**src/rtl/mem_access.sv**
```systemverilog
// mem_access: MEM pipeline stage issuing byte/half/word loads and stores over a
// req/ack bus, with misalignment detection and an ack timeout.
module mem_access #(
    parameter int unsigned TIMEOUT = 255
) (
    input  logic        clk,
    input  logic        reset,
    input  logic [7:0]  aluop_i,
    input  logic [31:0] mem_addr_i,
    input  logic [31:0] reg2_i,
    input  logic [4:0]  wd_i,
    input  logic        wreg_i,
    input  logic [31:0] wdata_i,
    input  logic        hold_i,
    output logic [4:0]  wd_o,
    output logic        wreg_o,
    output logic [31:0] wdata_o,
    output logic        stallreq,
    output logic        mem_req_o,
    output logic        mem_we_o,
    output logic [31:0] mem_addr_o,
    output logic [3:0]  mem_sel_o,
    output logic [31:0] mem_data_o,
    input  logic [31:0] mem_data_i,
    input  logic        mem_ack_i,
    output logic        mem_err_o
);
    localparam logic [7:0] EXE_LB_OP  = 8'b11100000;
    localparam logic [7:0] EXE_LH_OP  = 8'b11100001;
    localparam logic [7:0] EXE_LW_OP  = 8'b11100011;
    localparam logic [7:0] EXE_LBU_OP = 8'b11100100;
    localparam logic [7:0] EXE_LHU_OP = 8'b11100101;
    localparam logic [7:0] EXE_SB_OP  = 8'b11101000;
    localparam logic [7:0] EXE_SH_OP  = 8'b11101001;
    localparam logic [7:0] EXE_SW_OP  = 8'b11101011;

    typedef enum logic [1:0] {IDLE, REQ, DONE} state_t;
    state_t state, state_nx;

    logic [7:0]  cnt, op_r;
    logic [31:0] addr_r, data_r, rdata;
    logic [3:0]  sel_r;
    logic        we_r, err;
    logic        is_ld, is_st, is_mem, is_half, is_word, misaligned, timeout_hit;
    logic [3:0]  sel_nx;
    logic [31:0] data_nx, ld_data;
    logic [7:0]  lane_b;
    logic [15:0] lane_h;

    assign is_ld = aluop_i inside {EXE_LB_OP, EXE_LBU_OP, EXE_LH_OP, EXE_LHU_OP, EXE_LW_OP};
    assign is_st = aluop_i inside {EXE_SB_OP, EXE_SH_OP, EXE_SW_OP};
    assign is_mem = is_ld | is_st;
    assign is_half = aluop_i inside {EXE_LH_OP, EXE_LHU_OP, EXE_SH_OP};
    assign is_word = aluop_i inside {EXE_LW_OP, EXE_SW_OP};
    assign misaligned = (is_half & mem_addr_i[0]) | (is_word & |mem_addr_i[1:0]);
    assign timeout_hit = cnt + 8'd1 == 8'(TIMEOUT);

    // Big-endian lanes: byte address 0 of a word lives in sel bit 3 / data[31:24]
    assign sel_nx = is_word ? 4'b1111 : is_half ? (mem_addr_i[1] ? 4'b0011 : 4'b1100)
                  : 4'b1000 >> mem_addr_i[1:0];
    assign data_nx = aluop_i == EXE_SB_OP ? {4{reg2_i[7:0]}}
                   : aluop_i == EXE_SH_OP ? {2{reg2_i[15:0]}}
                   : aluop_i == EXE_SW_OP ? reg2_i : '0;

    assign lane_b = 8'(rdata >> {~addr_r[1:0], 3'b000});
    assign lane_h = addr_r[1] ? rdata[15:0] : rdata[31:16];
    assign ld_data = op_r == EXE_LB_OP  ? {{24{lane_b[7]}}, lane_b}
                   : op_r == EXE_LBU_OP ? {24'b0, lane_b}
                   : op_r == EXE_LH_OP  ? {{16{lane_h[15]}}, lane_h}
                   : op_r == EXE_LHU_OP ? {16'b0, lane_h} : rdata;

    assign mem_req_o = state == REQ;
    assign mem_we_o = mem_req_o & we_r;
    assign mem_addr_o = mem_req_o ? {addr_r[31:2], 2'b00} : '0;
    assign mem_sel_o = mem_req_o ? sel_r : '0;
    assign mem_data_o = mem_req_o ? data_r : '0;

    always_ff @(posedge clk or negedge reset) begin
        if (!reset) state <= IDLE;
        else state <= state_nx;
    end

    always_ff @(posedge clk or negedge reset) begin
        if (!reset) begin
            cnt <= '0;
            op_r <= '0;
            addr_r <= '0;
            data_r <= '0;
            sel_r <= '0;
            we_r <= 1'b0;
            rdata <= '0;
            err <= 1'b0;
        end else begin
            if (state == IDLE && state_nx == REQ) begin
                op_r <= aluop_i;
                addr_r <= mem_addr_i;
                sel_r <= sel_nx;
                data_r <= data_nx;
                we_r <= is_st;
                cnt <= '0;
            end else if (state == REQ && !mem_ack_i) begin
                cnt <= cnt + 8'd1;
            end
            if (state == REQ && mem_ack_i) rdata <= mem_data_i;
            err <= state == REQ ? (!mem_ack_i && timeout_hit) : state == DONE ? (err && hold_i) : 1'b0;
        end
    end

    // Combinational outputs are also forced to zero while reset is held low
    always_comb begin
        state_nx = state;
        wd_o = '0;
        wreg_o = 1'b0;
        wdata_o = '0;
        stallreq = 1'b0;
        mem_err_o = 1'b0;
        if (reset) begin
            case (state)
                IDLE: begin
                    wd_o = wd_i;
                    if (!is_mem) begin
                        wreg_o = wreg_i;
                        wdata_o = wdata_i;
                    end else if (misaligned) begin
                        mem_err_o = 1'b1;
                    end else begin
                        stallreq = 1'b1;
                        state_nx = REQ;
                    end
                end
                REQ: begin
                    stallreq = 1'b1;
                    state_nx = (mem_ack_i || timeout_hit) ? DONE : REQ;
                end
                DONE: begin
                    wd_o = wd_i;
                    mem_err_o = err;
                    wreg_o = !we_r && !err && wreg_i;
                    wdata_o = (!we_r && !err) ? ld_data : '0;
                    state_nx = hold_i ? DONE : IDLE;
                end
                default: state_nx = IDLE;
            endcase
        end
    end
endmodule

```
**config.mk**
```make
export PLATFORM = asap7
export DESIGN_NAME = mem_access
export DESIGN_NICKNAME = d
export VERILOG_FILES = /design/src/rtl/mem_access.sv
export SDC_FILE = /design/constraint.sdc
export NUM_CORES = 1
export LEC_CHECK = 0
export BUFFER_PORTS_ARGS = -buffer_cell BUFx4_ASAP7_75t_R
export CAP_MARGIN = 20
export CORE_MARGIN = 0.75
export CORE_UTILIZATION = 59
export CORNER = BC
export CTS_BUF_LIST = BUFx8_ASAP7_75t_R
export DETAILED_ROUTE_END_ITERATION = 8
export HOLD_SLACK_MARGIN = 3.0
export PLACE_DENSITY = 0.95
export SYNTH_ARGS = -nofsm -noshare
export SYNTH_HDL_FRONTEND = slang
export SYNTH_SLANG_ARGS = --single-unit
```
**constraint.sdc**
```tcl
# times in ps, capacitances in fF
create_clock -name clk -period 599 [get_ports clk]
set_input_delay 59.9 -clock clk [delete_from_list [all_inputs] [get_ports clk]]
set_output_delay 59.9 -clock clk [all_outputs]
set_load 5 [all_outputs]
```
Yosys cells after proc, flatten, opt, wreduce, memory -nomap -nowiden
Index checks and enable logic that the tools add are counted.

word-level totals
  bits in registers = 120
  bits of input ports = 146
  logic and storage cells = 94

operators by class
  add/subtract/negate cells = 1
  equal/unequal tests = 16
  shift operators = 2
  muxes and demuxes = 41
  bitwise gates (word level) = 6
  reductions and logical operators = 19

operators by type and width
  operator                                                                number
  32-bit two-way mux                                                      12
  8-bit equality test (second input constant)                             13
  32-bit case mux with 2 select lines                                     1
  32-bit by 5-bit right shift with 8-bit output                           1
  16-bit two-way mux                                                      1
  4-bit two-way mux                                                       4
  8-bit two-way mux                                                       2
  1-bit two-way mux                                                       10
  2-bit two-way mux                                                       5
  5-bit two-way mux                                                       2
  8-bit by 1-bit adder with 8-bit output (second input constant)          1
  1-bit logical AND                                                       7
  1-bit case mux with 2 select lines                                      3
  2-bit case mux with 3 select lines                                      1
  3-bit nonzero test                                                      2
  5-bit nonzero test                                                      1
  2-bit by 1-bit equality test with 1-bit output (second input constant)  2
  2-bit nonzero test                                                      2
  2-bit OR reduction                                                      2
  4-bit by 2-bit right shift with 4-bit output (first input constant)     1
  1-bit bitwise AND                                                       3
  1-bit logical NOT                                                       3
  2-bit equality test (second input constant)                             1
  2-bit logical NOT                                                       1
  3 further kinds                                                         4

Longest topological paths before layout
Gate-level depths: netlist of run 1.

  word-level depth = 11
  gate-level depth with buffers = 8

Least setup slack after synthesis of run 1
No wires, ideal clock.

  path type = flip-flop to output port
  start = register addr_r[1]
  end = output port wdata_o[5]
  arrival = 195.7 ps
  required time = 539.1 ps
  slack = 343.4 ps
  cell stages (with the launch flop) = 8
  buffers on the path = 2
  cell sequence = DFFASRHQNx1 > BUFx3 > INVx2 > BUFx2 > AO211x2 > OA211x2 > OAI22x1 > AO32x1

on the way
  word-level cells in the longest chain between the ends = 8

ends and longest elaborated chain
  what                                                                                                   line  text
  start: declaration                                                                                     41    logic [31:0] addr_r, data_r, rdata;
  start signal: assignment                                                                               96    addr_r <= mem_addr_i;
  parallel branches: the longest is 4 deep, another holds 32-bit by 5-bit right shift with 8-bit output  -
  32-bit two-way mux (*)                                                                                 67    assign ld_data = op_r == EXE_LB_OP ? {{24{lane_b[7]}}, lane_b}
  32-bit two-way mux (*)                                                                                 139   wdata_o = (!we_r && !err) ? ld_data : '0;
  32-bit case mux with 2 select lines (*)                                                                118   case (state)
  32-bit two-way mux (*)                                                                                 117   if (reset) begin
  end: declaration                                                                                       17    output logic [31:0] wdata_o,

Mark *: on every way between the ends.

Worst setup path after layout of run 1
  start = register state[1]
  end = output port wdata_o[13]

on the way
  word-level cells in the longest chain between the ends = 3

ends and longest elaborated chain
  what                                                             line  text
  start: declaration                                               38    state_t state, state_nx;
  start signal: assignment                                         80    else state <= state_nx;
  2-bit equality test / 2-bit logical NOT (equally long branches)  118
  32-bit case mux with 2 select lines (*)                          118
  32-bit two-way mux (*)                                           117

Mark *: on every way between the ends. The rest lies on a longest branch, timed or not.

==> impl_metrics.xml, run 1 <==
<?xml version="1.0" encoding="UTF-8"?>
<metrics>
  <group name="run_status">
    <metric name="outcome" unit="">completed</metric>
  </group>
  <group name="sta">
    <metric name="layout_min_cycle_time" unit="ps">407</metric>
    <metric name="setup_viol" unit="">0</metric>
    <metric name="timing_hold_violations_final" unit="">0</metric>
    <metric name="drv_slew" unit="">0</metric>
    <metric name="rsz0062_at_grt" unit="">false</metric>
    <metric name="maxClockFrequency" unit="MHz">2460</metric>
    <metric name="finalWorstSetupSlack" unit="ps">192</metric>
    <metric name="timing_worst_slew_pin_value" unit="ps">245</metric>
    <metric name="final.period_utilization" unit="">0.679</metric>
    <metric name="slew_headroom" unit="">0.236</metric>
    <metric name="clock_skew" unit="ps">2.32</metric>
    <metric name="summed_negative_setup_slack_over_all_endpoints" unit="ps">0</metric>
  </group>
  <group name="placement">
    <metric name="dp_hpwl" unit="microns">2020</metric>
    <metric name="place.gp.congestion" unit="">0.592</metric>
    <metric name="port_buffer_count" unit="">253</metric>
    <metric name="place_worst_setup_slack" unit="ps">242</metric>
  </group>
  <group name="finish">
    <metric name="nets" unit="">1261</metric>
    <metric name="drive_gt1_frac" unit="">0.340</metric>
    <metric name="area_growth_syn_to_layout" unit="%">29.8</metric>
    <metric name="final.fill_count" unit="">876</metric>
    <metric name="antennaDiodeCount" unit="">0</metric>
  </group>
  <group name="routing">
    <metric name="dr_total_vias" unit="">9427</metric>
    <metric name="wirelength" unit="microns">2780</metric>
    <metric name="detail_route_antenna_nets" unit="">0</metric>
    <metric name="post-route-drc-count" unit="">0</metric>
    <metric name="detail_route.wl_per_cell" unit="microns">2.26</metric>
    <metric name="drt_iter0_markers" unit="">291</metric>
    <metric name="route.detailed.vias_per_inst" unit="">7.68</metric>
    <metric name="detailed_router_iteration_count_before_antenna_repair" unit="">4</metric>
  </group>
  <group name="setup_path">
    <metric name="crit_path_cell_trace" unit="">AND2x2, AND3x1, AO21x1, OA211x2, BUFx4</metric>
    <metric name="timing.critical_path.slowest_cell_delay" unit="ps">84</metric>
    <metric name="critPathKind" unit="">reg -&gt; out</metric>
    <metric name="critical-path-slowest-cell" unit="">DFFASRHQNx1</metric>
    <metric name="worst_r2r_startpoint" unit="">state[1]$_DFF_PN0_</metric>
    <metric name="critPathCaptureType" unit="">primary output</metric>
    <metric name="nature_of_the_critical_path_startpoint" unit="">flip-flop</metric>
    <metric name="worstSetupStartpoint" unit="">state[1]$_DFF_PN0_</metric>
    <metric name="timing.critical_path.buf_inv" unit="">1</metric>
    <metric name="critical_path.top_delay_family" unit="">simple AND/OR/NAND/NOR gates</metric>
    <metric name="cp_max_fanout" unit="">40</metric>
    <metric name="crit_required" unit="ps">539</metric>
    <metric name="worstPathArrival" unit="ps">347</metric>
  </group>
  <group name="clock_network">
    <metric name="cts_root_buf" unit="">BUFx8</metric>
    <metric name="cts.clk_slew.worst_paths" unit="ps">12</metric>
    <metric name="postcts_resize_cnt" unit="">0</metric>
    <metric name="cts-htree-levels" unit="">4</metric>
    <metric name="cts_tree" unit="">built</metric>
    <metric name="post-cts-setup-buffer-count" unit="">0</metric>
    <metric name="clkLatencyLatePin" unit="ps">47</metric>
    <metric name="cts_made_buffers" unit="">17</metric>
    <metric name="cts.hold.buffers_added" unit="">0</metric>
    <metric name="clock_sink_count" unit="">120</metric>
    <metric name="ctsLongestPathBuffers" unit="">2</metric>
  </group>
  <group name="floorplan">
    <metric name="start_util" unit="">0.596</metric>
    <metric name="die_width" unit="microns">15.1</metric>
    <metric name="die_area" unit="sq um">228</metric>
    <metric name="io_pins" unit="">256</metric>
    <metric name="placeable_core_region" unit="sq um">183</metric>
    <metric name="die-height" unit="microns">15.1</metric>
    <metric name="floorplan.rows" unit="">50</metric>
  </group>
  <group name="power_and_ir_drop">
    <metric name="netSwitchingFraction" unit="">0.347</metric>
    <metric name="vdd_ir_max" unit="V">0.00271</metric>
    <metric name="power.sequential.fraction" unit="">0.419</metric>
    <metric name="clock_network_fraction_of_design_power" unit="">0.222</metric>
    <metric name="cellLeakagePower" unit="nW">74.2</metric>
    <metric name="share_comb_of_total_power" unit="">0.358</metric>
    <metric name="cell_internal_pwr" unit="W">0.000774</metric>
    <metric name="pwrdens" unit="mW/mm^2">8380</metric>
    <metric name="fin_total_pwr" unit="W">0.00119</metric>
    <metric name="net-switching-power" unit="W">0.000412</metric>
  </group>
  <group name="grt">
    <metric name="grt.total_usage" unit="">0.147</metric>
    <metric name="overflow" unit="">0</metric>
    <metric name="wire_length_of_the_first_global_routing_pass" unit="microns">4290</metric>
    <metric name="maximum_number_of_pins_on_one_net_before_global_route_repair" unit="">90</metric>
    <metric name="first_global_vias" unit="">8373</metric>
  </group>
  <group name="yosys">
    <metric name="netlist_top_cells_area" unit="">DFFASRHQNx1, AO21x1, NOR2x1, AND3x1, AO32x1</metric>
    <metric name="ys_seq_area_frac" unit="">0.417</metric>
    <metric name="yosys_register_bits" unit="">120</metric>
    <metric name="synth_top_area_share" unit="">0.417</metric>
    <metric name="most_used_flip_flop_cell_after_synthesis" unit="">DFFASRHQNx1</metric>
    <metric name="asyncSetResetFlopFracSynth" unit="">1.00</metric>
    <metric name="synthesis.yosys.warnings" unit="">1</metric>
    <metric name="postSynthAreaPerCell" unit="sq um">0.138</metric>
    <metric name="syn_inst" unit="">792</metric>
    <metric name="synth_cell_types" unit="">37</metric>
    <metric name="netlist_area" unit="sq um">109</metric>
    <metric name="yosys.area.top_type" unit="">DFFASRHQNx1</metric>
  </group>
  <group name="run">
    <metric name="maxCapViolCount" unit="">0</metric>
  </group>
  <group name="min_path">
    <metric name="hp-class" unit="">in -&gt; async</metric>
  </group>
</metrics>
[synth_stat cells, types with 2 or more instances]
library cell and count:
DFFASRHQNx1 120, AO21x1 108, NOR2x1 82, AND3x1 75, INVx1 55, BUFx2 52
AO32x1 34, AND2x2 31, AOI21x1 29, OA211x2 22, OR3x1 22, AO22x1 20
NAND2x1 19, AND4x1 15, AO21x2 15, BUFx3 15, OAI22x1 14, OR4x1 11
AO211x2 7, OAI21x1 6, BUFx6f 5, OA21x2 5, AO31x2 4, AOI22x1 4
BUFx4f 3, OR2x2 3, OR5x1 3, XOR2x2 3, AOI221x1 2
[worst reg2reg max path: stages (launching register included)]
cell and delay, ps:
DFFASRHQNx1 84, AND2x2 41, INVx1 9, AOI211x1 11, BUFx3 40, NAND2x2 94
AO32x1 51
[final cells by class]
type                            count  area (sq um)  area share
Multi-Input combinational cell    538          54.8       0.387
Sequential cell                   120          45.5       0.322
Timing Repair Buffer              260          26.6       0.188
Tie cell                          122          5.34      0.0377
Clock buffer                       18          3.15      0.0223
Tap cell                          100          2.92      0.0206
Inverter                           56          2.46      0.0174
Clock inverter                     14         0.816     0.00577
[metal layers]
| metal | GRT usage | up-vias | wire length, microns |
|---|---|---|---|
| M7 | 0 | - | 0 |
| M6 | 0 | 0 | 0 |
| M5 | 0.0577 | 0 | 180 |
| M4 | 0.0641 | 220 | 428 |
| M3 | 0.278 | 967 | 1320 |
| M2 | 0.331 | 4883 | 844 |
| M1 | - | 3357 | - |
[flip-flops by register name, summed over array words and instances (netlist names)]
name,cells
data_r,32
state,2
cnt,8
op_r,8
addr_r,32
sel_r,4
we_r,1
err,1
rdata,32
[cell usage in the layout, fill, tap and decap left out]
cell         count
AO33x2           1
AND5x1           1
INVx3            4
AO32x1          34
DFFASRHQNx1    120
AND3x2           1
OR4x1           11
AND3x1          74
OAI21x1          6
OA211x2         22
BUFx8           18
BUFx6f           2
AO21x1         108
NAND2x1         18
OR5x1            3
INVx2            7
BUFx4          253
AO22x1          20
AO211x2          7
AOI22x1          4
AOI211x1         1
OAI22x1         14
AND2x4           1
AO21x2          15
OA21x2           5
AOI21x1         29
AOI221x1         2
NAND2x2          1
BUFx3            5
OR2x2            3
OR3x1           22
AND4x1          15
NOR2x1          82
AO31x2           4
INVx1           59
TIELOx1          2
AND2x2          31
TIEHIx1        120
XOR2x2           3
[cell families after synthesis]
group,after synthesis,synth area share
AOI/OAI and AO/OA,272,0.281
other,2,0.000802
DFF,120,0.417
buffers and inverters,132,0.0802
and+or+nand+nor,263,0.216
xor gates and xnor gates,3,0.00441
[worst paths after layout]
kind                            depth (start not counted)  slack [ps]                     end
max in group asynchronous                               2         431  addr_r[31]$_DFFE_PN0P_
worst min-delay path                                    1          19  addr_r[17]$_DFFE_PN0P_
worst max register to register                          6         255   data_r[7]$_DFFE_PN0P_
min in group clk                                        2          29   rdata[19]$_DFFE_PN0P_
worst min register to register                          1          40  data_r[18]$_DFFE_PN0P_
worst max-delay path                                    5         192             wdata_o[13]
[power groups by stage]
| stage | combinational (W) | sequential [W] | clock, W |
|---|---|---|---|
| floorplan | 0.000348 | 0.000475 | 0 |
| global placement | 0.000414 | 0.000499 | 0 |
| detailed placement | 0.000420 | 0.000499 | 0 |
| CTS | 0.000422 | 0.000496 | 0.000264 |
| global route | 0.000441 | 0.000502 | 0.000274 |
| finish | 0.000425 | 0.000498 | 0.000263 |
[metrics by stage]
stage                     cell area, sq um  instances   util  hold slack [ps]
after floorplan                        114        912      -             38.0
after global placement                 138       1196  0.752             39.3
after detailed placement               138       1196  0.752             39.8
after CTS                              141       1228  0.773             27.8
after global routing                   141       1228  0.773             24.5
final                                  141       1228  0.773             18.8
Power figures use the tool's default switching activity.
==> run 2: changes to the inputs <==
Settings changed: CORE_UTILIZATION 59 to 55.
Clock period 599 ps to 420 ps, I/O delays scaled along.
==> run 2 against run 1 <==
Compared with the run above:
- count of clock-buffer cells in the layout is the same
- die area grew 6.5%
- via count grew 0.47%
- sequential share of layout area shrank 0.20 points
- sequential power grew 42%
- routed wire length grew 1.8%
- non-clock buffer count grew 5
- hold slack lost 7.1 ps
- critical path type unchanged
- highest routed layer unchanged
==> impl_metrics.xml, run 2 (same netlist as run 1, synthesis figures left out) <==
<?xml version="1.0" encoding="UTF-8"?>
<metrics>
  <group name="clock_network">
    <metric name="cts.clk_slew.worst_paths" unit="ps">12</metric>
    <metric name="post-cts-setup-buffer-count" unit="">0</metric>
    <metric name="cts_root_buf" unit="">BUFx8</metric>
    <metric name="cts_tree" unit="">built</metric>
    <metric name="postcts_resize_cnt" unit="">0</metric>
    <metric name="clkLatencyLatePin" unit="ps">48</metric>
    <metric name="cts.hold.buffers_added" unit="">0</metric>
    <metric name="clock_sink_count" unit="">120</metric>
    <metric name="cts_made_buffers" unit="">17</metric>
    <metric name="ctsLongestPathBuffers" unit="">2</metric>
    <metric name="cts-htree-levels" unit="">4</metric>
  </group>
  <group name="floorplan">
    <metric name="floorplan.rows" unit="">51</metric>
    <metric name="die_area" unit="sq um">243</metric>
    <metric name="die_width" unit="microns">15.6</metric>
    <metric name="placeable_core_region" unit="sq um">193</metric>
    <metric name="die-height" unit="microns">15.6</metric>
    <metric name="io_pins" unit="">256</metric>
    <metric name="start_util" unit="">0.564</metric>
  </group>
  <group name="finish">
    <metric name="nets" unit="">1266</metric>
    <metric name="drive_gt1_frac" unit="">0.344</metric>
    <metric name="area_growth_syn_to_layout" unit="%">30.6</metric>
    <metric name="post_layout_nonfiller_instances" unit="">1235</metric>
    <metric name="antennaDiodeCount" unit="">0</metric>
    <metric name="post-route-util" unit="">0.736</metric>
    <metric name="largest_registers" unit="">addr_r x32, data_r x32, rdata x32</metric>
    <metric name="final_area" unit="sq um">142</metric>
    <metric name="mostFrequentLayoutCell" unit="">BUFx4</metric>
    <metric name="most-common-layout-cells" unit="">BUFx4, DFFASRHQNx1, TIEHIx1</metric>
  </group>
  <group name="routing">
    <metric name="post-route-drc-count" unit="">0</metric>
    <metric name="detail_route_antenna_nets" unit="">0</metric>
    <metric name="wirelength" unit="microns">2830</metric>
    <metric name="drt_iter0_markers" unit="">273</metric>
    <metric name="detail_route.wl_per_cell" unit="microns">2.29</metric>
    <metric name="dr_total_vias" unit="">9471</metric>
    <metric name="route.detailed.vias_per_inst" unit="">7.67</metric>
    <metric name="detailed_router_iteration_count_before_antenna_repair" unit="">4</metric>
  </group>
  <group name="grt">
    <metric name="overflow" unit="">0</metric>
    <metric name="first_global_vias" unit="">8728</metric>
    <metric name="maximum_number_of_pins_on_one_net_before_global_route_repair" unit="">90</metric>
    <metric name="wire_length_of_the_first_global_routing_pass" unit="microns">4380</metric>
    <metric name="grt.total_usage" unit="">0.139</metric>
  </group>
  <group name="power_and_ir_drop">
    <metric name="clock_network_fraction_of_design_power" unit="">0.229</metric>
    <metric name="share_comb_of_total_power" unit="">0.357</metric>
    <metric name="power.sequential.fraction" unit="">0.414</metric>
    <metric name="vdd_ir_max" unit="V">0.00346</metric>
    <metric name="cell_internal_pwr" unit="W">0.00111</metric>
    <metric name="pwrdens" unit="mW/mm^2">12000</metric>
    <metric name="net-switching-power" unit="W">0.000600</metric>
    <metric name="netSwitchingFraction" unit="">0.351</metric>
    <metric name="cellLeakagePower" unit="nW">75.3</metric>
  </group>
  <group name="min_path">
    <metric name="hp-class" unit="">in -&gt; reg</metric>
  </group>
  <group name="sta">
    <metric name="maxClockFrequency" unit="MHz">2780</metric>
    <metric name="drv_slew" unit="">0</metric>
    <metric name="final.period_utilization" unit="">0.856</metric>
    <metric name="timing_hold_violations_final" unit="">0</metric>
    <metric name="clock_skew" unit="ps">3.24</metric>
    <metric name="layout_min_cycle_time" unit="ps">360</metric>
    <metric name="rsz0062_at_grt" unit="">false</metric>
    <metric name="summed_negative_setup_slack_over_all_endpoints" unit="ps">0</metric>
    <metric name="timing_worst_slew_pin_value" unit="ps">174</metric>
    <metric name="setup_viol" unit="">0</metric>
    <metric name="slew_headroom" unit="">0.457</metric>
  </group>
  <group name="setup_path">
    <metric name="worstPathArrival" unit="ps">318</metric>
    <metric name="crit_required" unit="ps">378</metric>
    <metric name="critPathCaptureType" unit="">primary output</metric>
    <metric name="cp_max_fanout" unit="">33</metric>
    <metric name="critPathKind" unit="">reg -&gt; out</metric>
    <metric name="nature_of_the_critical_path_startpoint" unit="">flip-flop</metric>
  </group>
  <group name="placement">
    <metric name="port_buffer_count" unit="">253</metric>
    <metric name="dp_hpwl" unit="microns">2070</metric>
    <metric name="dp.cells" unit="">1203</metric>
    <metric name="place.gp.congestion" unit="">0.606</metric>
    <metric name="detailed_place.area" unit="sq um">138</metric>
  </group>
  <group name="run">
    <metric name="maxCapViolCount" unit="">0</metric>
  </group>
  <group name="run_status">
    <metric name="outcome" unit="">completed</metric>
  </group>
</metrics>
run 2: changes by cell type in the layout (fill, tap and decap cells not counted):
cell	previous run	this run
INVx3	4	8
BUFx3	5	7
INVx2	7	2
BUFx6f	2	5
INVx1	59	57
INVx4	0	1
INVx5	0	2
run 2: worst paths after layout:
| path | startpoint | endpoint | slack, ps | depth (start not counted) |
|---|---|---|---|---|
| max in group asynchronous | reset | data_r[30]$_DFFE_PN0P_ | 290 | 2 |
| setup / recovery | state[0]$_DFF_PN0_ | wdata_o[3] | 60 | 5 |
| hold / removal | mem_addr_i[20] | addr_r[20]$_DFFE_PN0P_ | 12 | 2 |
| setup reg to reg | state[0]$_DFF_PN0_ | op_r[2]$_DFFE_PN0P_ | 130 | 6 |
| min in group asynchronous | reset | cnt[6]$_DFFE_PN0P_ | 25 | 1 |
| hold reg to reg | sel_r[1]$_DFFE_PN0P_ | sel_r[1]$_DFFE_PN0P_ | 41 | 1 |
run 2: power groups by stage:
stage / registers (W) / clock network, W / logic (W)
global placement: 0.000707 / 0 / 0.000594
global route: 0.000712 / 0.000407 / 0.000634
detailed placement: 0.000710 / 0 / 0.000604
finish: 0.000707 / 0.000391 / 0.000610
CTS: 0.000704 / 0.000393 / 0.000606
floorplan: 0.000677 / 0 / 0.000496
run 2: critical path: stages (launching register included):
cell	delay [ps]
DFFASRHQNx1	71
AND2x2	31
AND3x1	78
BUFx3	34
AO32x1	19
BUFx4	22
run 2: per-layer routing:
metal  routed length [microns]  vias up  track usage
M1                           -     3367            -
M6                           0        0            0
M7                           0        -            0
M5                         228        0       0.0707
M2                         825     4925        0.295
M4                         417      228       0.0520
M3                        1350      951        0.271
run 2: layout make-up:
type / count / area (sq um)
repair buffers: 265 / 27.2
flip-flops and latches: 120 / 45.5
clock buffers: 18 / 3.15
tie cells: 122 / 5.34
multi-input cells: 538 / 54.8
well taps: 102 / 2.97
clock inverters: 14 / 1.02
fillers: 922 / 51.0
inverters: 56 / 2.46
run 2: metrics by stage:
stage / power, W / worst slack (ps) / hold WS (ps)
6_report: 0.00171 / 60.4 / 11.7
3_3_place_gp: 0.00130 / 112 / 39.7
2_1_floorplan: 0.00117 / 182 / 25.1
3_5_place_dp: 0.00131 / 104 / 40.0
5_1_grt: 0.00175 / 54.2 / 8.68
4_1_cts: 0.00170 / 66.4 / 10.0
==> run 3: changes to the inputs <==
Settings changed: ABC_AREA set to 1, CORE_UTILIZATION 55 to 57.
==> run 3 against run 2 <==
Compared with the run above:
- die area increased by 26%
- combinational power is 57% higher
- utilization decreased by 2.3 points
- first-iteration DRC count fell by 12%
- sequential power decreased by 13%
- sequential share of layout area down 6.4 points
- cell count is 24% higher
- largest cell class unchanged
==> impl_metrics.xml, run 3 <==
<?xml version="1.0" encoding="UTF-8"?>
<metrics>
  <group name="sta">
    <metric name="final.period_utilization" unit="">0.930</metric>
    <metric name="setup_viol" unit="">0</metric>
    <metric name="summed_negative_setup_slack_over_all_endpoints" unit="ps">0</metric>
    <metric name="timing_hold_violations_final" unit="">0</metric>
    <metric name="drv_slew" unit="">0</metric>
    <metric name="maxClockFrequency" unit="MHz">2560</metric>
    <metric name="timing_worst_slew_pin_value" unit="ps">211</metric>
    <metric name="clock_skew" unit="ps">3.52</metric>
    <metric name="rsz0062_at_grt" unit="">false</metric>
    <metric name="slew_headroom" unit="">0.340</metric>
    <metric name="layout_min_cycle_time" unit="ps">390</metric>
  </group>
  <group name="clock_network">
    <metric name="ctsLongestPathBuffers" unit="">2</metric>
    <metric name="cts_tree" unit="">built</metric>
    <metric name="clock_sink_count" unit="">120</metric>
    <metric name="post-cts-setup-buffer-count" unit="">0</metric>
    <metric name="cts-htree-levels" unit="">4</metric>
    <metric name="clkLatencyLatePin" unit="ps">48</metric>
    <metric name="cts_made_buffers" unit="">17</metric>
    <metric name="cts.clk_slew.worst_paths" unit="ps">15</metric>
    <metric name="cts.hold.buffers_added" unit="">0</metric>
    <metric name="postcts_resize_cnt" unit="">0</metric>
    <metric name="cts_root_buf" unit="">BUFx8</metric>
  </group>
  <group name="yosys">
    <metric name="yosys_register_bits" unit="">120</metric>
    <metric name="synth_cell_types" unit="">34</metric>
    <metric name="synthesis.yosys.warnings" unit="">1</metric>
    <metric name="most_used_flip_flop_cell_after_synthesis" unit="">DFFASRHQNx1</metric>
    <metric name="netlist_top_cells_area" unit="">DFFASRHQNx1, OAI21x1, NAND3x2, NAND2x1, AND3x1</metric>
    <metric name="ys_seq_area_frac" unit="">0.313</metric>
    <metric name="postSynthAreaPerCell" unit="sq um">0.134</metric>
    <metric name="netlist_area" unit="sq um">145</metric>
    <metric name="synth.most_common_cell" unit="">INVx1</metric>
    <metric name="asyncSetResetFlopFracSynth" unit="">1.00</metric>
    <metric name="syn_inst" unit="">1086</metric>
    <metric name="yosys.area.top_type" unit="">DFFASRHQNx1</metric>
    <metric name="synth_top_area_share" unit="">0.313</metric>
    <metric name="synth_common_cells" unit="">INVx1, NAND2x1, DFFASRHQNx1</metric>
  </group>
  <group name="placement">
    <metric name="dp_hpwl" unit="microns">2440</metric>
    <metric name="dp.cells" unit="">1503</metric>
    <metric name="place.gp.congestion" unit="">0.579</metric>
    <metric name="port_buffer_count" unit="">253</metric>
  </group>
  <group name="grt">
    <metric name="wire_length_of_the_first_global_routing_pass" unit="microns">5270</metric>
    <metric name="maximum_number_of_pins_on_one_net_before_global_route_repair" unit="">70</metric>
    <metric name="first_global_vias" unit="">10567</metric>
    <metric name="grt.total_usage" unit="">0.133</metric>
    <metric name="overflow" unit="">0</metric>
  </group>
  <group name="floorplan">
    <metric name="die_width" unit="microns">17.5</metric>
    <metric name="die_area" unit="sq um">305</metric>
    <metric name="die-height" unit="microns">17.5</metric>
    <metric name="io_pins" unit="">256</metric>
    <metric name="start_util" unit="">0.583</metric>
    <metric name="placeable_core_region" unit="sq um">249</metric>
    <metric name="floorplan.rows" unit="">58</metric>
  </group>
  <group name="finish">
    <metric name="area_growth_syn_to_layout" unit="%">22.3</metric>
    <metric name="final.fill_count" unit="">1171</metric>
    <metric name="post_layout_nonfiller_instances" unit="">1536</metric>
    <metric name="largest_registers" unit="">addr_r x32, data_r x32, rdata x32</metric>
    <metric name="mostFrequentLayoutCell" unit="">BUFx4</metric>
    <metric name="drive_gt1_frac" unit="">0.311</metric>
    <metric name="nets" unit="">1553</metric>
    <metric name="antennaDiodeCount" unit="">0</metric>
    <metric name="most-common-layout-cells" unit="">BUFx4, INVx1, NAND2x1</metric>
  </group>
  <group name="setup_path">
    <metric name="critPathKind" unit="">reg -&gt; out</metric>
    <metric name="crit_required" unit="ps">378</metric>
    <metric name="nature_of_the_critical_path_startpoint" unit="">flip-flop</metric>
    <metric name="cp_max_fanout" unit="">33</metric>
    <metric name="critPathCaptureType" unit="">primary output</metric>
    <metric name="worstPathArrival" unit="ps">348</metric>
  </group>
  <group name="power_and_ir_drop">
    <metric name="share_comb_of_total_power" unit="">0.480</metric>
    <metric name="clock_network_fraction_of_design_power" unit="">0.212</metric>
    <metric name="pwrdens" unit="mW/mm^2">11200</metric>
    <metric name="netSwitchingFraction" unit="">0.439</metric>
    <metric name="net-switching-power" unit="W">0.000879</metric>
    <metric name="cell_internal_pwr" unit="W">0.00112</metric>
    <metric name="vdd_ir_max" unit="V">0.00636</metric>
    <metric name="power.sequential.fraction" unit="">0.308</metric>
    <metric name="cellLeakagePower" unit="nW">100</metric>
  </group>
  <group name="run_status">
    <metric name="outcome" unit="">completed</metric>
  </group>
  <group name="run">
    <metric name="maxCapViolCount" unit="">0</metric>
  </group>
  <group name="routing">
    <metric name="drt_iter0_markers" unit="">239</metric>
    <metric name="post-route-drc-count" unit="">0</metric>
    <metric name="wirelength" unit="microns">3310</metric>
    <metric name="detailed_router_iteration_count_before_antenna_repair" unit="">4</metric>
    <metric name="detail_route.wl_per_cell" unit="microns">2.15</metric>
    <metric name="dr_total_vias" unit="">11046</metric>
    <metric name="route.detailed.vias_per_inst" unit="">7.19</metric>
    <metric name="detail_route_antenna_nets" unit="">0</metric>
  </group>
  <group name="min_path">
    <metric name="hp-class" unit="">in -&gt; async</metric>
  </group>
</metrics>
## run 3: changes by cell type after synthesis, sizes merged, moves of 24 or more
cell | previous run | this run
AOI21 | 29 | 53
OAI21 | 6 | 116
AND3 | 75 | 112
AO21 | 123 | 69
NAND3 | 0 | 77
NOR2 | 82 | 54
NAND2 | 19 | 164
INV | 56 | 144
## run 3: kinds of logic after synthesis
logic type | share of synthesized area
other | 0.000601
buffers and inverters | 0.107
AO/OA/AOI/OAI | 0.219
flip-flops | 0.313
AND/OR/NAND/NOR | 0.355
XOR/XNOR | 0.00551
## run 3: path summary, 6_finish.rpt
| path | endpoint | start | slack (ps) | cells past startpoint |
|---|---|---|---|---|
| max | wdata_o[30] | state[1]$_DFF_PN0_ | 30 | 6 |
| min | addr_r[31]$_DFFE_PN0P_ | reset | 10 | 2 |
| max reg2reg | addr_r[2]$_DFFE_PN0P_ | state[1]$_DFF_PN0_ | 78 | 7 |
| min reg2reg | op_r[5]$_DFFE_PN0P_ | op_r[5]$_DFFE_PN0P_ | 39 | 1 |
| max in group asynchronous | cnt[6]$_DFFE_PN0P_ | reset | 281 | 3 |
| min in group clk | addr_r[31]$_DFFE_PN0P_ | mem_addr_i[31] | 12 | 3 |
## run 3: final cells by class
| cell class | instances | area [sq um] | area share |
|---|---|---|---|
| multi-input combinational | 727 | 84.4 | 0.474 |
| clock inverter | 14 | 1.78 | 0.0100 |
| timing repair buffer | 275 | 28.0 | 0.157 |
| clock buffer | 18 | 3.15 | 0.0177 |
| tap | 116 | 3.38 | 0.0190 |
| sequential | 120 | 45.5 | 0.256 |
| inverter | 144 | 6.42 | 0.0361 |
| tie | 122 | 5.34 | 0.0300 |
## run 3: worst max-delay path: stages (launching register included)
cell,delay [ps]
DFFASRHQNx1,77
AND2x4,51
AND3x1,27
BUFx3,35
NAND2x1,24
AOI21x1,10
BUFx4,27
## run 3: power groups by stage
stage                     Sequential [W]  Clock, W  Combinational (W)
after floorplan                 0.000589         0           0.000835
after global placement          0.000622         0           0.000936
after detailed placement        0.000625         0           0.000951
after CTS                       0.000617  0.000424           0.000954
after global routing            0.000624  0.000440           0.000999
final                           0.000617  0.000424           0.000960
## run 3: through the flow
stage               hold WS [ps]  power, W   util  area [sq um]  setup slack (ps)
CTS                         5.68   0.00199  0.713           178              51.7
floorplan                   25.1   0.00142      -           151               164
global placement            37.0   0.00156  0.693           173               106
detailed placement          37.6   0.00158  0.693           173               103
finish                      10.1   0.00200  0.713           178              29.5
global route                10.4   0.00206  0.713           178              32.2
## run 3: routing by layer
layer	wire, microns	vias to the layer above	global-route usage
M7	0	-	0
M3	1650	966	0.269
M5	122	0	0.0351
M6	0	0	0
M2	1030	5917	0.309
M1	-	4041	-
M4	496	122	0.0420
